<file path="config.mk">
export PLATFORM = asap7
export DESIGN_NAME = fifo_rd_scheduler
export DESIGN_NICKNAME = d
export VERILOG_FILES = /design/src/rtl/fifo_rd_scheduler.sv
export SDC_FILE = /design/constraint.sdc
export NUM_CORES = 1
export LEC_CHECK = 0
export BUFFER_PORTS_ARGS = -buffer_cell BUFx2_ASAP7_75t_R
export CAP_MARGIN = 10
export CORE_UTILIZATION = 50
export CORNER = TC
export CTS_BUF_LIST = BUFx4_ASAP7_75t_R
export CTS_CLUSTER_SIZE = 14
export DETAILED_ROUTE_END_ITERATION = 16
export PLACE_DENSITY_LB_ADDON = 0.3
export SKIP_LAST_GASP = 1
export SYNTH_ARGS = -nofsm -noshare
export SYNTH_HDL_FRONTEND = slang
export SYNTH_SLANG_ARGS = --single-unit
</file>
<file path="constraint.sdc">
# times in ps, capacitances in fF
create_clock -name clk_rd -period 359 [get_ports clk_rd]
set_input_delay 89.75 -clock clk_rd [delete_from_list [all_inputs] [get_ports clk_rd]]
set_output_delay 89.75 -clock clk_rd [all_outputs]
set_load 10 [all_outputs]
</file>
<file path="src/rtl/fifo_rd_scheduler.sv">
// fifo_rd_scheduler
//   Read-side scheduler for N_CH dual-clock FIFOs, entirely in the clk_rd
//   domain. Channels are granted round-robin, each grant allows up to
//   BURST_MAX reads, and the words are merged into one valid/ready stream
//   tagged with the source channel.
//
// Ports
//   clk_rd      read-domain clock shared with all FIFO read sides
//   rst         asynchronous, active-high reset
//   ch_empty    per-FIFO buf_empty (bit i = channel i, clk_rd domain)
//   ch_data     per-FIFO registered buf_out, channel i at [i*DW +: DW]
//   ch_enable   channel mask, 0 = never granted
//   ch_rd_en    per-FIFO rd_en, one-hot or zero
//   out_data    output word
//   out_ch      source channel of out_data
//   out_valid   output word valid
//   out_ready   downstream accepts when out_valid & out_ready
//   busy        burst in progress or a read in flight
//   word_count  accepted words, wraps modulo 2^16
module fifo_rd_scheduler #(
  parameter int unsigned N_CH      = 4,
  parameter int unsigned DW        = 8,
  parameter int unsigned BURST_MAX = 4,
  parameter int unsigned CHW       = 2
) (
  input  logic             clk_rd,
  input  logic             rst,
  input  logic [N_CH-1:0]  ch_empty,
  input  logic [N_CH*DW-1:0] ch_data,
  input  logic [N_CH-1:0]  ch_enable,
  output logic [N_CH-1:0]  ch_rd_en,
  output logic [DW-1:0]    out_data,
  output logic [CHW-1:0]   out_ch,
  output logic             out_valid,
  input  logic             out_ready,
  output logic             busy,
  output logic [15:0]      word_count
);

  typedef enum logic {IDLE, BURST} state_t;

  state_t          state_q, state_d;
  logic [CHW-1:0]  rr_ptr_q, rr_ptr_d;
  logic [CHW-1:0]  grant_q, grant_d;
  logic [3:0]      burst_cnt_q, burst_cnt_d;
  logic            rd_pend_q;
  logic [CHW-1:0]  rd_ch_q;
  logic [DW-1:0]   out_data_q;
  logic [CHW-1:0]  out_ch_q;
  logic            out_valid_q;
  logic [15:0]     word_count_q;

  logic [N_CH-1:0] eligible;
  logic [N_CH-1:0] rd_en;
  logic [CHW-1:0]  pick;
  logic [CHW-1:0]  cand_c;
  int unsigned     cand;
  logic [CHW-1:0]  grant_nxt;
  logic            found;
  logic            can_issue;
  logic            issue;
  logic            capture;
  logic            accept;
  logic            last_beat;
  logic [DW-1:0]   ch_word [N_CH];

  for (genvar gi = 0; gi < N_CH; gi++) begin : g_unpack
    assign ch_word[gi] = ch_data[gi*DW +: DW];
  end

  assign eligible  = ch_enable & ~ch_empty;
  assign accept    = out_valid_q & out_ready;
  assign can_issue = (!out_valid_q | out_ready) & !(rd_pend_q & out_valid_q & !out_ready);
  // A pending read whose word cannot land yet stays pending: the FIFO's
  // buf_out register holds that word until its next rd_en, and no rd_en is
  // issued while the output slot is blocked, so it is captured once free.
  assign capture   = rd_pend_q & (!out_valid_q | out_ready);
  assign grant_nxt = (grant_q == CHW'(N_CH - 1)) ? '0 : grant_q + CHW'(1);
  assign last_beat = (burst_cnt_q == 4'(BURST_MAX - 1));

  // First eligible channel searching from rr_ptr upwards, modulo N_CH.
  always_comb begin
    found  = 1'b0;
    pick   = rr_ptr_q;
    cand   = 0;
    cand_c = '0;
    for (int unsigned k = 0; k < N_CH; k++) begin
      cand   = (32'(rr_ptr_q) + k) % N_CH;
      cand_c = CHW'(cand);
      if (!found && eligible[cand_c]) begin
        found = 1'b1;
        pick  = cand_c;
      end
    end
  end

  always_comb begin
    state_d     = state_q;
    rr_ptr_d    = rr_ptr_q;
    grant_d     = grant_q;
    burst_cnt_d = burst_cnt_q;
    rd_en       = '0;
    issue       = 1'b0;
    case (state_q)
      IDLE: begin
        if (found) begin
          grant_d     = pick;
          burst_cnt_d = '0;
          state_d     = BURST;
        end
      end
      BURST: begin
        if (can_issue) begin
          if (ch_empty[grant_q] || !ch_enable[grant_q]) begin
            state_d  = IDLE;
            rr_ptr_d = grant_nxt;
          end else begin
            issue          = 1'b1;
            rd_en[grant_q] = 1'b1;
            burst_cnt_d    = burst_cnt_q + 4'd1;
            if (last_beat) begin
              state_d  = IDLE;
              rr_ptr_d = grant_nxt;
            end
          end
        end
      end
      default: state_d = IDLE;
    endcase
  end

  always_ff @(posedge clk_rd or posedge rst) begin
    if (rst) begin
      state_q     <= IDLE;
      rr_ptr_q    <= '0;
      grant_q     <= '0;
      burst_cnt_q <= '0;
    end else begin
      state_q     <= state_d;
      rr_ptr_q    <= rr_ptr_d;
      grant_q     <= grant_d;
      burst_cnt_q <= burst_cnt_d;
    end
  end

  always_ff @(posedge clk_rd or posedge rst) begin
    if (rst) begin
      rd_pend_q    <= 1'b0;
      rd_ch_q      <= '0;
      out_data_q   <= '0;
      out_ch_q     <= '0;
      out_valid_q  <= 1'b0;
      word_count_q <= '0;
    end else begin
      rd_pend_q <= issue | (rd_pend_q & !capture);
      if (issue) begin
        rd_ch_q <= grant_q;
      end
      if (capture) begin
        out_data_q  <= ch_word[rd_ch_q];
        out_ch_q    <= rd_ch_q;
        out_valid_q <= 1'b1;
      end else if (accept) begin
        out_valid_q <= 1'b0;
      end
      if (accept) begin
        word_count_q <= word_count_q + 16'd1;
      end
    end
  end

  assign ch_rd_en   = rd_en;
  assign out_data   = out_data_q;
  assign out_ch     = out_ch_q;
  assign out_valid  = out_valid_q;
  assign busy       = (state_q == BURST) | rd_pend_q;
  assign word_count = word_count_q;

endmodule

</file>
<file path="asap7_excerpts/config.mk">
# From asap7/config.mk (excerpt)
# The design's config.mk overrides what is set with ?=.
export DONT_USE_CELLS          = *x1p*_ASAP7* *xp*_ASAP7*
export DONT_USE_CELLS          += SDF* ICG*
export PLACE_DENSITY ?= 0.60
export MIN_ROUTING_LAYER       ?= M2
export MIN_CLK_ROUTING_LAYER   ?= M4
export MAX_ROUTING_LAYER       ?= M7
</file>
<file path="asap7_excerpts/tech.lef">
# From asap7/lef/asap7_tech_1x_201209.lef (excerpt)
LAYER M2
  TYPE ROUTING ;
  DIRECTION HORIZONTAL ;
  WIDTH 0.018 ;
  PITCH 0.045 0.036 ;
END M2
LAYER M3
  TYPE ROUTING ;
  DIRECTION VERTICAL ;
  PITCH 0.036 ;
  WIDTH 0.018 ;
END M3
LAYER M4
  TYPE ROUTING ;
  DIRECTION HORIZONTAL ;
  PITCH 0.048 ;
  WIDTH 0.024 ;
END M4
LAYER M5
  TYPE ROUTING ;
  DIRECTION VERTICAL ;
  PITCH 0.048 ;
  WIDTH 0.024 ;
END M5
LAYER M6
  TYPE ROUTING ;
  DIRECTION HORIZONTAL ;
  PITCH 0.064 ;
  WIDTH 0.032 ;
END M6
LAYER M7
  TYPE ROUTING ;
  DIRECTION VERTICAL ;
  PITCH 0.064 ;
  WIDTH 0.032 ;
  TYPE ROUTING ;
  DIRECTION VERTICAL ;
END M7
# From asap7/lef/asap7sc7p5t_28_R_1x_220121a.lef (excerpt)
SITE asap7sc7p5t
  CLASS CORE ;
  SIZE 0.054 BY 0.270 ;
END asap7sc7p5t
</file>
<file path="asap7_excerpts/setRC.tcl">
# From asap7/setRC.tcl (excerpt)
# kohm/um and fF/um, for estimates until the routed wires are extracted.
set_layer_rc -layer M2 -resistance 4.62311E-02 -capacitance 1.84542E-01
set_layer_rc -layer M3 -resistance 3.63251E-02 -capacitance 1.53955E-01
set_layer_rc -layer M4 -resistance 2.03083E-02 -capacitance 1.89434E-01
set_layer_rc -layer M5 -resistance 1.93005E-02 -capacitance 1.71593E-01
set_layer_rc -layer M6 -resistance 1.18619E-02 -capacitance 1.76146E-01
set_layer_rc -layer M7 -resistance 1.25311E-02 -capacitance 1.47030E-01
set_wire_rc -signal -resistance 3.23151E-02 -capacitance 1.73323E-01
set_wire_rc -clock -resistance 5.13971E-02 -capacitance 1.44549E-01
</file>
<file path="asap7_excerpts/cells.lib">
/* Excerpt of the cell library that the flow read, with its values unchanged. It holds, for a
   selection of cell families, the type with the most instances after synthesis of run 1. Some cells
   of the worst setup path after layout of run 1 are included. Delay tables are given for some arcs
   of that path, cut to the rows and columns near its slews and loads. The other tables are samples,
   cut to their first index points. All files have the units and conditions of the first. Everything
   else is left out. */
/* asap7/lib/NLDM/asap7sc7p5t_INVBUF_RVT_TT_nldm_220122.lib.gz */
library (asap7sc7p5t_INVBUF_RVT_TT_nldm_211120) {
  delay_model : table_lookup;
  capacitive_load_unit (1,ff);
  leakage_power_unit : "1pW";
  time_unit : "1ps";
  voltage_unit : "1V";
  input_threshold_pct_fall : 50;
  input_threshold_pct_rise : 50;
  nom_temperature : 25;
  nom_voltage : 0.7;
  output_threshold_pct_fall : 50;
  output_threshold_pct_rise : 50;
  slew_lower_threshold_pct_fall : 10;
  slew_lower_threshold_pct_rise : 10;
  slew_upper_threshold_pct_fall : 90;
  slew_upper_threshold_pct_rise : 90;
  operating_conditions (PVT_0P7V_25C) {
    process : 1;
    temperature : 25;
    voltage : 0.7;
  }
  lu_table_template (delay_template_7x7_x1) {
    variable_1 : input_net_transition;
    variable_2 : total_output_net_capacitance;
  }
  power_lut_template (power_template_7x7_x1) {
    variable_1 : input_transition_time;
    variable_2 : total_output_net_capacitance;
  }
  cell (BUFx6f_ASAP7_75t_R) {
    area : 0.1458;
    pin (Y) {
      direction : output;
      function : "A";
      timing () {
        related_pin : "A";
        timing_sense : positive_unate;
        timing_type : combinational;
        cell_fall (delay_template_7x7_x1) {
          index_1 ("10, 20, 40");
          index_2 ("2.88, 5.76, 11.52, 23.04");
          values ( \
            "17.6858, 19.9362, 23.7036, 30.4251", \
            "21.2604, 23.4789, 27.2467, 33.9522", \
            "27.2737, 29.6023, 33.501, 40.2615" \
          );
        }
      }
    }
    pin (A) {
      direction : input;
      capacitance : 1.20287;
    }
  }
  cell (INVx1_ASAP7_75t_R) {
    area : 0.04374;
    leakage_power () {
      value : 51.1588;
    }
    pin (Y) {
      direction : output;
      function : "!A";
      internal_power () {
        related_pin : "A";
        rise_power (power_template_7x7_x1) {
          index_1 ("5, 10");
          index_2 ("0.72, 1.44, 2.88");
          values ( \
            "0.121576, 0.124757, 0.126906", \
            "0.116237, 0.119238, 0.120157" \
          );
        }
      }
    }
    pin (A) {
      direction : input;
      capacitance : 0.619928;
    }
  }
}
/* asap7/lib/NLDM/asap7sc7p5t_OA_RVT_TT_nldm_211120.lib.gz */
library (asap7sc7p5t_OA_RVT_TT_nldm_211120) {
  cell (OA211x2_ASAP7_75t_R) {
    area : 0.11664;
    leakage_power () {
      value : 158.446;
    }
    pin (Y) {
      direction : output;
      function : "(A1 * B * C) + (A2 * B * C)";
    }
    pin (A1) {
      direction : input;
      capacitance : 0.488092;
    }
    pin (A2) {
      direction : input;
      capacitance : 0.516908;
    }
    pin (B) {
      direction : input;
      capacitance : 0.393812;
    }
    pin (C) {
      direction : input;
      capacitance : 0.404454;
    }
  }
}
/* asap7/lib/NLDM/asap7sc7p5t_SEQ_RVT_TT_nldm_220123.lib */
library (asap7sc7p5t_SEQ_RVT_TT_nldm_220123) {
  lu_table_template (delay_template_7x7) {
    variable_1 : input_net_transition;
    variable_2 : total_output_net_capacitance;
  }
  power_lut_template (passive_power_template_7x1) {
    variable_1 : input_transition_time;
  }
  cell (DFFASRHQNx1_ASAP7_75t_R) {
    area : 0.37908;
    leakage_power () {
      value : 288.555;
    }
    pin (QN) {
      direction : output;
      function : "IQN";
      timing () {
        related_pin : "CLK";
        timing_sense : non_unate;
        timing_type : rising_edge;
        cell_fall (delay_template_7x7) {
          index_1 ("20, 40, 80");
          index_2 ("2.88, 5.76, 11.52");
          values ( \
            "72.3062, 85.7377, 107.359", \
            "77.9739, 91.4094, 113.046", \
            "86.1947, 99.6339, 121.274" \
          );
        }
      }
    }
    pin (CLK) {
      direction : input;
      capacitance : 0.462899;
      internal_power () {
        when : "(!D * !RESETN * !SETN * !QN)";
        rise_power (passive_power_template_7x1) {
          index_1 ("5, 10, 20");
          values ( \
            "0.267014, 0.264108, 0.259228" \
          );
        }
      }
    }
    pin (D) {
      direction : input;
      capacitance : 0.561679;
    }
    pin (RESETN) {
      direction : input;
      capacitance : 0.73979;
    }
    pin (SETN) {
      direction : input;
      capacitance : 1.07945;
    }
    ff (IQN,IQNN) {
      clear : "!SETN";
      clocked_on : "CLK";
      next_state : "!D";
      preset : "!RESETN";
    }
  }
}
/* asap7/lib/NLDM/asap7sc7p5t_SIMPLE_RVT_TT_nldm_211120.lib.gz */
library (asap7sc7p5t_SIMPLE_RVT_TT_nldm_211120) {
  lu_table_template (delay_template_7x7_x1) {
    variable_1 : input_net_transition;
    variable_2 : total_output_net_capacitance;
  }
  cell (AND2x4_ASAP7_75t_R) {
    area : 0.1458;
    pin (Y) {
      direction : output;
      function : "(A * B)";
      timing () {
        related_pin : "B";
        timing_sense : positive_unate;
        timing_type : combinational;
        cell_fall (delay_template_7x7_x1) {
          index_1 ("20, 40, 80");
          index_2 ("2.88, 5.76, 11.52");
          values ( \
            "23.5853, 26.6441, 31.7598", \
            "29.9107, 33.0329, 38.357", \
            "38.7101, 42.114, 47.6299" \
          );
        }
      }
    }
    pin (A) {
      direction : input;
      capacitance : 1.02282;
    }
    pin (B) {
      direction : input;
      capacitance : 0.986417;
    }
  }
  cell (AND4x1_ASAP7_75t_R) {
    area : 0.10206;
    pin (Y) {
      direction : output;
      function : "(A * B * C * D)";
      timing () {
        related_pin : "A";
        timing_sense : positive_unate;
        timing_type : combinational;
        cell_fall (delay_template_7x7_x1) {
          index_1 ("5, 10");
          index_2 ("0.72, 1.44");
          values ( \
            "14.0248, 16.6808", \
            "15.8828, 18.5594" \
          );
        }
      }
    }
    pin (A) {
      direction : input;
      capacitance : 0.59462;
    }
    pin (B) {
      direction : input;
      capacitance : 0.552521;
    }
    pin (C) {
      direction : input;
      capacitance : 0.549304;
    }
    pin (D) {
      direction : input;
      capacitance : 0.567779;
    }
  }
  cell (NAND2x1_ASAP7_75t_R) {
    area : 0.08748;
    leakage_power () {
      value : 91.2355;
    }
    pin (Y) {
      direction : output;
      function : "(!A) + (!B)";
    }
    pin (A) {
      direction : input;
      capacitance : 0.990183;
    }
    pin (B) {
      direction : input;
      capacitance : 0.990331;
    }
  }
  cell (OR4x1_ASAP7_75t_R) {
    area : 0.10206;
    pin (Y) {
      direction : output;
      function : "(A) + (B) + (C) + (D)";
      timing () {
        related_pin : "B";
        timing_sense : positive_unate;
        timing_type : combinational;
        cell_fall (delay_template_7x7_x1) {
          index_1 ("10, 20");
          index_2 ("0.72, 1.44, 2.88");
          values ( \
            "35.3552, 39.434, 46.0291", \
            "37.5363, 41.6042, 48.1986" \
          );
        }
      }
    }
    pin (A) {
      direction : input;
      capacitance : 0.596175;
    }
    pin (B) {
      direction : input;
      capacitance : 0.551855;
    }
    pin (C) {
      direction : input;
      capacitance : 0.547777;
    }
    pin (D) {
      direction : input;
      capacitance : 0.567232;
    }
  }
  cell (XNOR2x2_ASAP7_75t_R) {
    area : 0.16038;
    leakage_power () {
      value : 236.537;
    }
    pin (Y) {
      direction : output;
      function : "(A * B) + (!A * !B)";
    }
    pin (A) {
      direction : input;
      capacitance : 0.972655;
    }
    pin (B) {
      direction : input;
      capacitance : 0.940348;
    }
  }
}
</file>
# == After elaboration in Yosys (flattened, before gate mapping) ==
# Index checks and enable logic that the tools add are counted.
# op_classes
bitwise,13
n_mux,44
n_reduce_logical,18
n_eq_ne,5
n_addsub,6
order_cmp,7
# op_table
operator,count
2-to-1 mux 4 bit,6
2-to-1 mux 1 bit,20
"adder 16 x 1 -> 16 bit, second input constant",1
binary-select mux 8 bit (select 2 bit),1
2-to-1 mux 8 bit,2
"less-than comparator 2 x 3 -> 1 bit, second input constant",5
binary-select mux 1 bit (select 2 bit),6
2-to-1 mux 2 bit,6
zero test 1 bit,8
one-hot mux 4 bit (2 select lines),1
bitwise AND 1 bit,6
AND reduction 3 bit,2
"adder 2 x 1 -> 2 bit, second input constant",2
"adder 2 bit, second input constant",2
"adder 4 x 1 -> 4 bit, second input constant",1
bitwise AND 4 bit,1
"== test 4 x 2 -> 1 bit, second input constant",1
logical AND 1 bit,4
"!= test 2 bit, second input constant",2
NOT 4 bit,1
nonzero test 2 bit,2
"greater-or-equal comparator 3 bit, second input constant",1
NOT 2 -> 3 bit,1
OR 1 bit,3
8 further kinds,8
# word_totals
wordCells,103
regBits,39
out_inout_bits,32
in_bits,43

# == Logic depth before layout (Yosys ltp) ==
# Gate-level depths: netlist of run 1.
# logic_depth
ltp_word,16
mapped_depth,6
mapped_depth_nobuf,5

# == Least setup slack after synthesis of run 1 ==
# Ideal clock, no wire load.
# synth_timing
path_kind,reg-to-output
from,register grant_q[1]
to,output ch_rd_en[0]
arrival_ps,270.1
path_stages_with_launch,7
t_required_ps,269.2
path_buffers,1
slack_ps,-0.9
cell_sequence,DFFASRHQNx1 -> BUFx2 -> INVx1 -> AND4x1 -> OR4x1 -> AND2x2 -> AND3x1
# synth_via
elab_chain_len,7
elab_cells_between_ends,14
classes_between,order compare (2); mux (9); reduce/logical (3)
# synth_lines
element,line,source
start: declaration,44,"logic [CHW-1:0] grant_q, grant_d;"
start signal: assignment,141,grant_q <= grant_d;
"less-than comparator 2 x 3 -> 1 bit (implied by the code), or another cell as far along",119,rd_en[grant_q] = 1'b1;
logical AND 1 bit (implied by the code) or 2-to-1 mux 1 bit (tied branches),"119, 114",
2-to-1 mux 1 bit (implied by the code) or zero test 1 bit (tied branches),"119, 114",
demux 1 bit (select 2 bit) or logical OR 1 bit (tied branches),"119, 114",
2-to-1 mux 4 bit *,114,if (ch_empty[grant_q] || !ch_enable[grant_q]) begin
2-to-1 mux 4 bit *,113,if (can_issue) begin
2-to-1 mux 4 bit *,104,case (state_q)
end: declaration,31,"output logic [N_CH-1:0] ch_rd_en,"
# Every way passes the cells marked *; elsewhere a longest branch is shown, timed or not. The select of a mux whose other input is x is not followed.

# == Final worst setup path of run 1 ==
# Ends and elaborated chain as after synthesis.

# == Use of the excerpt's cells after synthesis of run 1 ==
# synth_cells_by_type
cell,count,area_um2
INVx1,63,2.756
DFFASRHQNx1,39,14.784
NAND2x1,25,2.187
OA211x2,19,2.216
XNOR2x2,12,1.925
OR4x1,8,0.816
AND4x1,6,0.612
other types (19),99,10.016
all cells,271,35.313

# == Slew, load and delay along the final worst setup path of run 1 ==
# Extracted parasitics: loads include the wires, and delays are computed at the effective capacitance, not at the whole load.
# layout_path_start
path_kind,reg-to-output
launch_clk_at_ps,56.4
# layout_arcs
cell,arc,edge_in_out,input_wire_delay_ps,in_slew_ps,output_load_fF,cell_delay_ps,t_out_ps
DFFASRHQNx1,CLK->QN,rise->fall,0.0,26.0,3.05,74.6,131.0
BUFx6f,A->Y,fall->fall,0.4,39.9,3.51,27.7,159.1
AND4x1,A->Y,fall->fall,0.4,10.0,1.05,17.1,176.5
OR4x1,B->Y,fall->fall,0.1,10.8,1.89,41.6,218.2
AND2x4,B->Y,fall->fall,0.2,22.8,3.40,24.9,243.3
AND3x1,C->Y,fall->fall,0.3,11.3,1.53,20.4,264.1
BUFx6f,A->Y,fall->fall,0.2,13.9,10.26,23.4,287.7
# layout_capture
arrival_ps,289.2
t_required_ps,269.2
slack_ps,-19.9

==> results of run 1 <==
## what timing repair did
item                                    4_1_cts  5_1_grt
gates resized for setup                      17        0
endpoints found under the setup margin        4        4
setup buffers                                 8        2
hold endpoints to repair                      0        0
gates cloned                                  0        0
## final timing paths
kind / to / slack (ps) / cells past startpoint
worst max-delay path: ch_rd_en[0] / -20 / 6
worst min-delay path: word_count[15] / 66 / 2
worst max register to register: word_count[15] / 58 / 5
worst min register to register: word_count[15] / 66 / 2
max in group asynchronous: burst_cnt_q[0] / 260 / 3
min in group asynchronous: word_count[15] / 70 / 3
## flip-flops by register name, summed over array words and instances, names as in the netlist
| register | cells |
|---|---|
| rd_pend_q | 1 |
| state_q | 1 |
| grant_q | 2 |
| burst_cnt_q | 4 |
| out_valid | 1 |
| out_ch | 2 |
| rr_ptr_q | 2 |
| out_data | 8 |
| rd_ch_q | 2 |
| word_count | 16 |
## metal layers
metal / wire length [um] / global-route usage / up-vias
M1: - / - / 1117
M2: 249 / 0.169 / 1504
M3: 360 / 0.175 / 184
M4: 71 / 0.0273 / 54
M5: 57 / 0.0419 / 2
M6: 0 / 0 / 0
M7: 0 / 0 / -
## cells in the mapped netlist, drive strengths merged
cell,instances,area [um2]
AND5,1,0.117
OAI21,16,1.87
AO22,2,0.262
OR3,8,0.700
OR5,3,0.350
NOR2,6,0.525
AO32,1,0.117
AO31,1,0.233
INV,63,2.76
TIEHI,1,0.0437
AOI21,4,0.467
OA211,19,2.22
AND4,6,0.612
OA31,1,0.219
AND2,9,0.787
NAND2,25,2.19
XNOR2,13,2.10
DFFASRHQN,39,14.8
BUF,8,0.583
NOR3,1,0.160
OR2,4,0.350
AO21,5,0.437
OA21,18,1.84
OR4,8,0.816
AND3,9,0.787
## area by class of cell
cell class              count  area, um2  area share
multi-input cells         160       17.2       0.366
flip-flops and latches     39       14.8       0.314
repair buffers             97       7.81       0.166
inverters                  63       2.78      0.0592
well taps                  60       1.75      0.0372
tie cells                  39       1.71      0.0363
clock buffers               5      0.510      0.0108
clock inverters             3      0.496      0.0105
## per-stage QoR
step | cells | power, mW | utilization | setup TNS, ps | hold WS (ps)
after floorplan | 309 | 0.619 | - | -3.57 | 69.9
after CTS | 464 | 0.813 | 0.691 | -67.1 | 66.7
after global placement | 448 | 0.703 | 0.659 | 0 | 65.4
after global routing | 466 | 0.843 | 0.694 | -108 | 69.0
final | 466 | 0.816 | 0.694 | -76.3 | 65.9
after detailed placement | 448 | 0.710 | 0.659 | 0 | 67.5
## critical path: cells and delay by family, from the launching register on
kind	cells	cell delay, ps
buf+inv	2	51
flops	1	75
simple gates	4	104
## power breakdown
part	switching, mW	internal (mW)
Sequential	0.0464	0.191
Clock	0.0474	0.0302
Combinational	0.300	0.201
## cell families (layout without fill, tap and decap cells)
family | after synthesis | count (layout)
other cells | 1 | 39
flops | 39 | 39
buf+inv | 71 | 168
xor+xnor | 13 | 13
compound gates | 67 | 67
simple gates | 80 | 80
==> summary.md, run 1 <==
| Metric | Value |
|---|---|
| Final hold violation count | 0 |
| Tmin final | 379 ps |
| Max Cap Viol | 0 |
| Synth cell types | 26 |
| Buffers added on ports | 74 |
| Placed cell area | 44.7 um2 |
| Core ar. | 67.8 um2 |
| Main combinational cell family by area after synthesis | compound AO/OA/AOI/OAI gates |
| Die span in x | 10.4 um |
| Critical path arrival | 289 ps |
| Worst VDD drop | 3.83 mV |
| Clk_skew | 3.72 ps |
| Endpoints failing setup | 4 |
| DRC | 0 |
| Mean Syn Cell Area | 0.130 um2 |
| Cts-stage hold buffer count | 0 |
| Most common cell after layout, fill and taps aside | BUFx2 |
| CP required | 269 ps |
| DRT Wirelength | 739 um |
| Via count | 2,861 |
| Largest net degree at the start of global routing | 40 |
| Worst relative slew slack | 0.647 |
| Complex-gate fraction of the synthesized area | 0.217 |
| DR vias/cell | 6.14 |
| Layout cell share with drive strength beyond 1 | 0.421 |
| Worst-path fanout max | 5 |
| Antenna Nets Post-Route | 0 |
| CP peak stage delay | 75 ps |
| Slew Limit Fails | 0 |
| Post-route setup slack | -19.9 ps |
| Clock Latency Late Sink | 57 ps |
| Seq/Total Area, Yosys | 0.419 |
| Leakage | 33.7 nW |
| Fillers | 414 |
| CP Capture Type | output port |
| Hold Crit Start | word_count[15] |
| Cells after Synth | 271 |
| Pwr dens | 17,300 nW/um2 |
| Die height | 10.4 um |
| Ys Warns | 1 |
| Crit path top cell by count | BUFx6f |
| Drt pass-1 iters | 4 |
| CP startpoint kind | register |
| Failing checks | setup timing |
| Area delta synth->final | 33.2% |
| Measured slew at the worst slew-check pin | 113 ps |
| Most frequent cells in the layout | 70 x BUFx2, 61 x INVx1, 39 x DFFASRHQNx1, 39 x TIEHIx1, 25 x NAND2x1 |
| Routed length per placed instance | 1.59 um |
| RSZ-0062 raised after global routing | true |
| Ports | 75 |
| Global Route Usage Sum | 0.0842 |
| Worst-path cell chain | BUFx6f, AND4x1, OR4x1, AND2x4, AND3x1, BUFx6f |
| Die area | 108 um2 |
| Post-route cell area | 47.0 um2 |
| Clk buf depth | 2 |
| Slowest cell on crit path | DFFASRHQNx1 |
| Row count | 30 |
| Status | finished, violations left |
| Initial core utilization | 0.521 |
| Global route total overflow | 0 |
| Num CTS Buffers | 5 |
| Hold Crit Class | register to register |
| Synth Register Bits | 39 |
| Fin nets | 448 |
| Clock-pin slew on the worst setup and hold paths | 26 ps |
| Total clock sinks | 39 |
| CP Class | register to output port |
| Critical path launch point | grant_q[1] |
| Adder-Cell Fraction of Synth Area | 0 |
| Final period util | 1.06 |
| CTS H-tree lvls | 2 |
| Initial DRC count | 39 |
| Fmax | 2640 MHz |
| Final RePlAce weighted congestion | 0.545 |
| RR Startpoint | word_count[1] |
| TritonCTS clock tree | done |
| Setup WS pre-CTS | 3.16 ps |
| Inserted Diodes | 0 |
| Detail Placement HPWL | 574 um |
| Simple-Gate Fraction of Synth Area | 0.209 |
| Mapped cell area | 35.3 um2 |
| Vias in the first global route | 2,730 |
| Root buffer cell | BUFx4 |
| First-pass GRT wire length | 1190 um |
| Xor-xnor portion of the synthesized cell area | 0.0595 |
Power figures use the tool's default switching activity.
==> run 2: changes to the inputs <==
--- a/config.mk
+++ b/config.mk
@@ -13,6 +13,7 @@
 export CTS_CLUSTER_SIZE = 14
 export DETAILED_ROUTE_END_ITERATION = 16
 export PLACE_DENSITY_LB_ADDON = 0.3
+export RECOVER_POWER = 50
 export SKIP_LAST_GASP = 1
 export SYNTH_ARGS = -nofsm -noshare
 export SYNTH_HDL_FRONTEND = slang
==> run 2 against run 1 <==
Effect of this change:
- the run still ends with setup timing unresolved
- clock skew unchanged
- worst setup slack stayed put
- register-to-register slack barely moved
- sequential power is essentially flat
- non-clock buffer count is the same
- critical endpoint unchanged
- largest cell class unchanged
==> summary.md, run 2 (same netlist as run 1, synthesis figures left out) <==
| Metric | Value |
|---|---|
| Final RePlAce weighted congestion | 0.545 (unchanged) |
| Antenna Nets Post-Route | 0 (unchanged) |
| CP peak stage delay | 75 ps (about the same) |
| Die height | 10.4 um (unchanged) |
| Die area | 108 um2 (unchanged) |
| Total clock sinks | 39 (unchanged) |
| Inserted Diodes | 0 (unchanged) |
| Hold Crit Class | register to register (unchanged) |
| RR Startpoint | word_count[1] (unchanged) |
| Final hold violation count | 0 (unchanged) |
| Endpoints failing setup | 4 (unchanged) |
| Final Power | 815 uW (was 816 uW) |
| Largest net degree at the start of global routing | 40 (unchanged) |
| CP Capture Type | output port (unchanged) |
| Most frequent cells in the layout | 74 x BUFx2, 61 x INVx1, 39 x DFFASRHQNx1, 39 x TIEHIx1, 25 x NAND2x1 (was 70 x BUFx2, 61 x INVx1, 39 x DFFASRHQNx1, 39 x TIEHIx1, 25 x NAND2x1) |
| Fillers | 416 (was 414) |
| Post-route cell area | 47.0 um2 (about the same) |
| Min Hold Slack | 65.7 ps (was 65.9 ps) |
| Global Route Usage Sum | 0.0842 (unchanged) |
| CP required | 269 ps (about the same) |
| Root buffer cell | BUFx4 (unchanged) |
| Wire length on M3 | 360 um (unchanged) |
| Status | finished, violations left (unchanged) |
| Layout cell share with drive strength beyond 1 | 0.421 (unchanged) |
| DRT Wirelength | 739 um (unchanged) |
| Area delta synth->final | 33.1% (was 33.2%) |
| First-pass GRT wire length | 1190 um (unchanged) |
| Fin nets | 448 (unchanged) |
| Hold Crit Start | word_count[15] (unchanged) |
| Die span in x | 10.4 um (unchanged) |
| Buffers added on ports | 74 (unchanged) |
| Worst-path fanout max | 5 (unchanged) |
| Hold EP | word_count[15] (unchanged) |
| Core ar. | 67.8 um2 (unchanged) |
| Post-route setup slack | -19.9 ps (unchanged) |
| Drt pass-1 iters | 4 (unchanged) |
| Pwr dens | 17,300 nW/um2 (about the same) |
| CTS H-tree lvls | 2 (unchanged) |
| Clk buf depth | 2 (unchanged) |
| Wire length on M2 | 249 um (unchanged) |
| Leakage | 33.5 nW (was 33.7 nW) |
| Clk_skew | 3.72 ps (unchanged) |
| Worst Reg2Reg Path Length in Cells | 5 (unchanged) |
| Final period util | 1.06 (unchanged) |
| Detail Placement HPWL | 574 um (unchanged) |
| Fmax | 2640 MHz (unchanged) |
| Num CTS Buffers | 5 (unchanged) |
| Util after Layout | 0.693 (was 0.694) |
| R2R Path End | word_count[15] (unchanged) |
| Worst-path cell chain | BUFx6f, AND4x1, OR4x1, AND2x4, AND3x1, BUFx6f (unchanged) |
| Tmin final | 379 ps (unchanged) |
| TritonCTS clock tree | done (unchanged) |
| DR vias/cell | 6.14 (about the same) |
| CP startpoint kind | register (unchanged) |
| Initial DRC count | 39 (unchanged) |
| Critical path arrival | 289 ps (about the same) |
| CP Class | register to output port (unchanged) |
| Worst relative slew slack | 0.482 (was 0.647) |
| Failing checks | setup timing (unchanged) |
| Clock Latency Late Sink | 57 ps (about the same) |
| Routed length per placed instance | 1.59 um (unchanged) |
| Ports | 75 (unchanged) |
| Hold depth | 2 (unchanged) |
| Worst VDD drop | 3.81 mV (was 3.83 mV) |
| Slowest cell on crit path | DFFASRHQNx1 (unchanged) |
| Max reg flops | 16 (unchanged) |
| Worst R2R Setup Slack | 58 ps (about the same) |
| DRC | 0 (unchanged) |
| Most common cell after layout, fill and taps aside | BUFx2 (unchanged) |
| Measured slew at the worst slew-check pin | 166 ps (was 113 ps) |
| Vias in the first global route | 2,730 (unchanged) |
| Initial core utilization | 0.521 (unchanged) |
| Crit path top cell by count | BUFx6f (unchanged) |
| Row count | 30 (unchanged) |
| Setup WS pre-CTS | 3.16 ps (unchanged) |
| Max Cap Viol | 0 (unchanged) |
| RSZ-0062 raised after global routing | true (unchanged) |
| Global route total overflow | 0 (unchanged) |
| Via count | 2,860 (was 2,861) |
| Slew Limit Fails | 0 (unchanged) |
| Clock-pin slew on the worst setup and hold paths | 26 ps (about the same) |
| Cts-stage hold buffer count | 0 (unchanged) |
| Placed cell area | 44.7 um2 (unchanged) |
| WL M4 | 71 um (unchanged) |
-- run 2: final cells by class --
type | count | area, um2 | area share
tap | 60 | 1.75 | 0.0372
clock buffer | 5 | 0.510 | 0.0109
inverter | 63 | 2.78 | 0.0593
timing repair buffer | 97 | 7.76 | 0.165
tie | 39 | 1.71 | 0.0363
multi-input combinational | 160 | 17.2 | 0.366
clock inverter | 3 | 0.496 | 0.0105
sequential | 39 | 14.8 | 0.315
-- run 2: per-layer routing --
metal	vias up	track usage	share of wire
M2	1503	0.169	0.34
M4	54	0.0273	0.096
M3	184	0.175	0.49
M7	-	0	0
M6	0	0	0
M1	1117	-	-
M5	2	0.0419	0.077
-- run 2: worst max path at each step --
stage                start     endpoint
6_report        grant_q[1]  ch_rd_en[0]
5_1_grt         grant_q[1]  ch_rd_en[0]
4_1_cts         grant_q[1]  ch_rd_en[2]
3_5_place_dp   ch_empty[2]  ch_rd_en[2]
3_3_place_gp   ch_empty[1]  ch_rd_en[1]
2_1_floorplan   grant_q[1]  ch_rd_en[0]
-- run 2: critical path: cells and delay by family (launching register included) --
family | cells | cell delay [ps]
AND/OR/NAND/NOR | 4 | 104
flip-flops | 1 | 75
buffers and inverters | 2 | 51
-- run 2: metrics by stage --
stage,std cells,setup TNS (ps)
after floorplan,309,-3.57
after global placement,448,0
after detailed placement,448,0
after CTS,464,-67.1
after global routing,466,-108
final,466,-76.3
-- run 2: repair_timing --
item                       in CTS  in global routing
resized for setup              17                  0
setup endpoints to repair       4                  4
setup buffers                   8                  2
-- run 2: power breakdown --
part	internal, mW	switching, mW
Sequential	0.191	0.0464
Clock	0.0302	0.0474
Combinational	0.200	0.300
Total	0.421	0.394
==> run 3: changes to the inputs <==
==> constraint.sdc (replaced) <==
# times in ps, capacitances in fF
create_clock -name clk_rd -period 351 [get_ports clk_rd]
set_input_delay 87.75 -clock clk_rd [delete_from_list [all_inputs] [get_ports clk_rd]]
set_output_delay 87.75 -clock clk_rd [all_outputs]
set_load 10 [all_outputs]
==> run 3 against run 2 <==
Effect of this change:
- the run still ends with setup timing unresolved
- critical endpoint unchanged
- register-to-register slack got worse by 13 ps
- clock power is 4.5% higher
- die area did not move
==> summary.md, run 3 (same netlist as run 1, synthesis figures left out) <==
| Metric | Value |
|---|---|
| DRC | 0 (unchanged) |
| Root buffer cell | BUFx4 (unchanged) |
| Most common cell after layout, fill and taps aside | BUFx2 (unchanged) |
| Crit path top cell by count | BUFx6f (unchanged) |
| Clock network power share | 0.097 (was 0.095) |
| Routing usage on M2 | 0.178 (was 0.169) |
| Layout cell share with drive strength beyond 1 | 0.420 (was 0.421) |
| Routed length per placed instance | 1.58 um (was 1.59 um) |
| Leakage | 33.4 nW (was 33.5 nW) |
| Slew Limit Fails | 0 (unchanged) |
| Util after Layout | 0.689 (was 0.693) |
| CP startpoint kind | register (unchanged) |
| Worst VDD drop | 4.65 mV (was 3.81 mV) |
| Placed cell area | 44.8 um2 (was 44.7 um2) |
| Wire length on M3 | 355 um (was 360 um) |
| Inserted Diodes | 0 (unchanged) |
| Clk_skew | 3.99 ps (was 3.72 ps) |
| Hold EP | word_count[15] (unchanged) |
| Sw Pwr | 404 uW (was 394 uW) |
| Clk buf depth | 2 (unchanged) |
| Max Cap Viol | 0 (unchanged) |
| Vias in the first global route | 2,714 (was 2,730) |
| GRT Max-Usage Layer | M2 (was M3) |
| Worst R2R Setup Slack | 45 ps (was 58 ps) |
| Row count | 30 (unchanged) |
| Die area | 108 um2 (unchanged) |
| CTS H-tree lvls | 2 (unchanged) |
| Fin nets | 447 (was 448) |
| Hold Crit Class | register to register (unchanged) |
| Global Route Usage Sum | 0.0837 (was 0.0842) |
| WL M4 | 63 um (was 71 um) |
| M3 Use GR | 0.166 (was 0.175) |
| Area delta synth->final | 32.2% (was 33.1%) |
| Final Power | 832 uW (was 815 uW) |
| Num CTS Buffers | 5 (unchanged) |
| Fmax | 2680 MHz |
| Worst-path fanout max | 5 (unchanged) |
| Die span in x | 10.4 um (unchanged) |
| Critical path arrival | 286 ps (was 289 ps) |
| Endpoints failing setup | 4 (unchanged) |
| CP peak stage delay | 73 ps (was 75 ps) |
| Status | finished, violations left (unchanged) |
| Logic gate share of total power | 0.613 (was 0.614) |
| Sw frac | 0.485 (was 0.483) |
| Tmin final | 374 ps |
| Worst-path cell chain | BUFx6f, AND4x1, OR4x1, AND2x4, AND3x1, BUFx6f (unchanged) |
| Antenna Nets Post-Route | 0 (unchanged) |
| First-pass GRT wire length | 1210 um (was 1190 um) |
| Clock Latency Late Sink | 58 ps (was 57 ps) |
| Cts-stage hold buffer count | 0 (unchanged) |
| Setup WS pre-CTS | 0.112 ps (was 3.16 ps) |
| Final period util | 1.06 |
| Initial DRC count | 52 (was 39) |
| Sequential share of power | 0.290 (was 0.291) |
| Most frequent cells in the layout | 74 x BUFx2, 61 x INVx1, 39 x DFFASRHQNx1, 39 x TIEHIx1, 25 x NAND2x1 (unchanged) |
| TritonCTS clock tree | done (unchanged) |
| Detail Placement HPWL | 557 um (was 574 um) |
| CP Class | register to output port (unchanged) |
| Die height | 10.4 um (unchanged) |
| Drt pass-1 iters | 3 (was 4) |
| Critical path buffer and inverter count | 2 (unchanged) |
| Initial core utilization | 0.521 (unchanged) |
| Worst Reg2Reg Path Length in Cells | 8 (was 5) |
| RSZ-0062 raised after global routing | true (unchanged) |
| R2R Path End | burst_cnt_q[3] (was word_count[15]) |
| Max reg flops | 16 (unchanged) |
| RR Startpoint | grant_q[0] (was word_count[1]) |
| Worst relative slew slack | 0.445 (was 0.482) |
| Clock-pin slew on the worst setup and hold paths | 27 ps (was 26 ps) |
| Measured slew at the worst slew-check pin | 178 ps (was 166 ps) |
| Global route total overflow | 0 (unchanged) |
| Hold depth | 2 (unchanged) |
| Hold Crit Start | word_count[15] (unchanged) |
| DR vias/cell | 6.11 (was 6.14) |
| Slowest cell on crit path | DFFASRHQNx1 (unchanged) |
| Post-route setup slack | -22.7 ps (was -19.9 ps) |
| DRT Wirelength | 734 um (was 739 um) |
| Buffers added on ports | 74 (unchanged) |
| Via count | 2,840 (was 2,860) |
| GR Util M4 | 0.0270 (was 0.0273) |
| Ports | 75 (unchanged) |
| Fin Setup TNS | -88.3 ps (was -76.3 ps) |
| Pwr dens | 17,800 nW/um2 (was 17,300 nW/um2) |
| Largest delay share family, worst path | simple AND/OR/NAND/NOR gates (unchanged) |
| CP Capture Type | output port (unchanged) |
| Failing checks | setup timing (unchanged) |
| Wire length on M2 | 261 um (was 249 um) |
| Final RePlAce weighted congestion | 0.555 (was 0.545) |
| CP required | 263 ps (was 269 ps) |
| Largest net degree at the start of global routing | 40 (unchanged) |
| Post-route cell area | 46.7 um2 (was 47.0 um2) |
| Core ar. | 67.8 um2 (unchanged) |
| Final hold violation count | 0 (unchanged) |
| Cell-internal power | 428 uW (was 421 uW) |
| Total clock sinks | 39 (unchanged) |
==> run 3: changes by cell type in the layout (fill, tap and decap cells not counted), sizes merged <==
cell,change
BUF,-1
CKINVDC,-1
INV,+1
==> run 3: metal layers <==
layer / part of all wire / up-vias
M1: - / 1115
M2: 0.36 / 1523
M3: 0.48 / 153
M4: 0.086 / 49
M5: 0.074 / 0
M6: 0 / 0
M7: 0 / -
==> run 3: layout make-up <==
cell class	instances	area [um2]
fillers	403	21.1
multi-input cells	160	17.2
flip-flops and latches	39	14.8
repair buffers	96	7.67
inverters	63	2.78
well taps	60	1.75
tie cells	39	1.71
clock buffers	5	0.510
clock inverters	3	0.292
==> run 3: power by group through the flow <==
stage,clock network [mW],registers [mW],logic (mW)
2_1_floorplan,0,0.232,0.402
3_3_place_gp,0,0.242,0.479
3_5_place_dp,0,0.244,0.484
4_1_cts,0.0815,0.241,0.509
5_1_grt,0.0854,0.245,0.528
6_report,0.0811,0.241,0.510
==> run 3: worst max path at each step <==
stage | startpoint | end | slack [ps] | cells after the start
2_1_floorplan | grant_q[1] | ch_rd_en[0] | -7 | 6
3_3_place_gp | ch_empty[1] | ch_rd_en[3] | 5 | 7
3_5_place_dp | ch_empty[2] | ch_rd_en[0] | 0.1 | 7
4_1_cts | grant_q[0] | ch_rd_en[0] | -20 | 6
5_1_grt | grant_q[1] | ch_rd_en[2] | -29 | 6
6_report | grant_q[1] | ch_rd_en[0] | -23 | 6
==> run 3: worst register-to-register path: stages (launching register included) <==
cell and delay [ps]:
DFFASRHQNx1 70, INVx2 18, BUFx3 22, BUFx3 18, BUFx3 19, OR4x1 36, AND4x1 37, OR5x1 59
AO21x1 26
==> run 3: stage by stage <==
step / instances / hold slack, ps
after floorplan: 309 / 69.9
after global placement: 449 / 65.5
after detailed placement: 449 / 66.1
after CTS: 464 / 65.3
after global routing: 465 / 66.7
final: 465 / 64.5
==> run 3: repair_timing <==
item / in CTS / in global routing
setup buffers: 7 / 1
setup endpoints to repair: 4 / 4
pin swaps: 1 / 2
gates resized for setup: 17 / 0
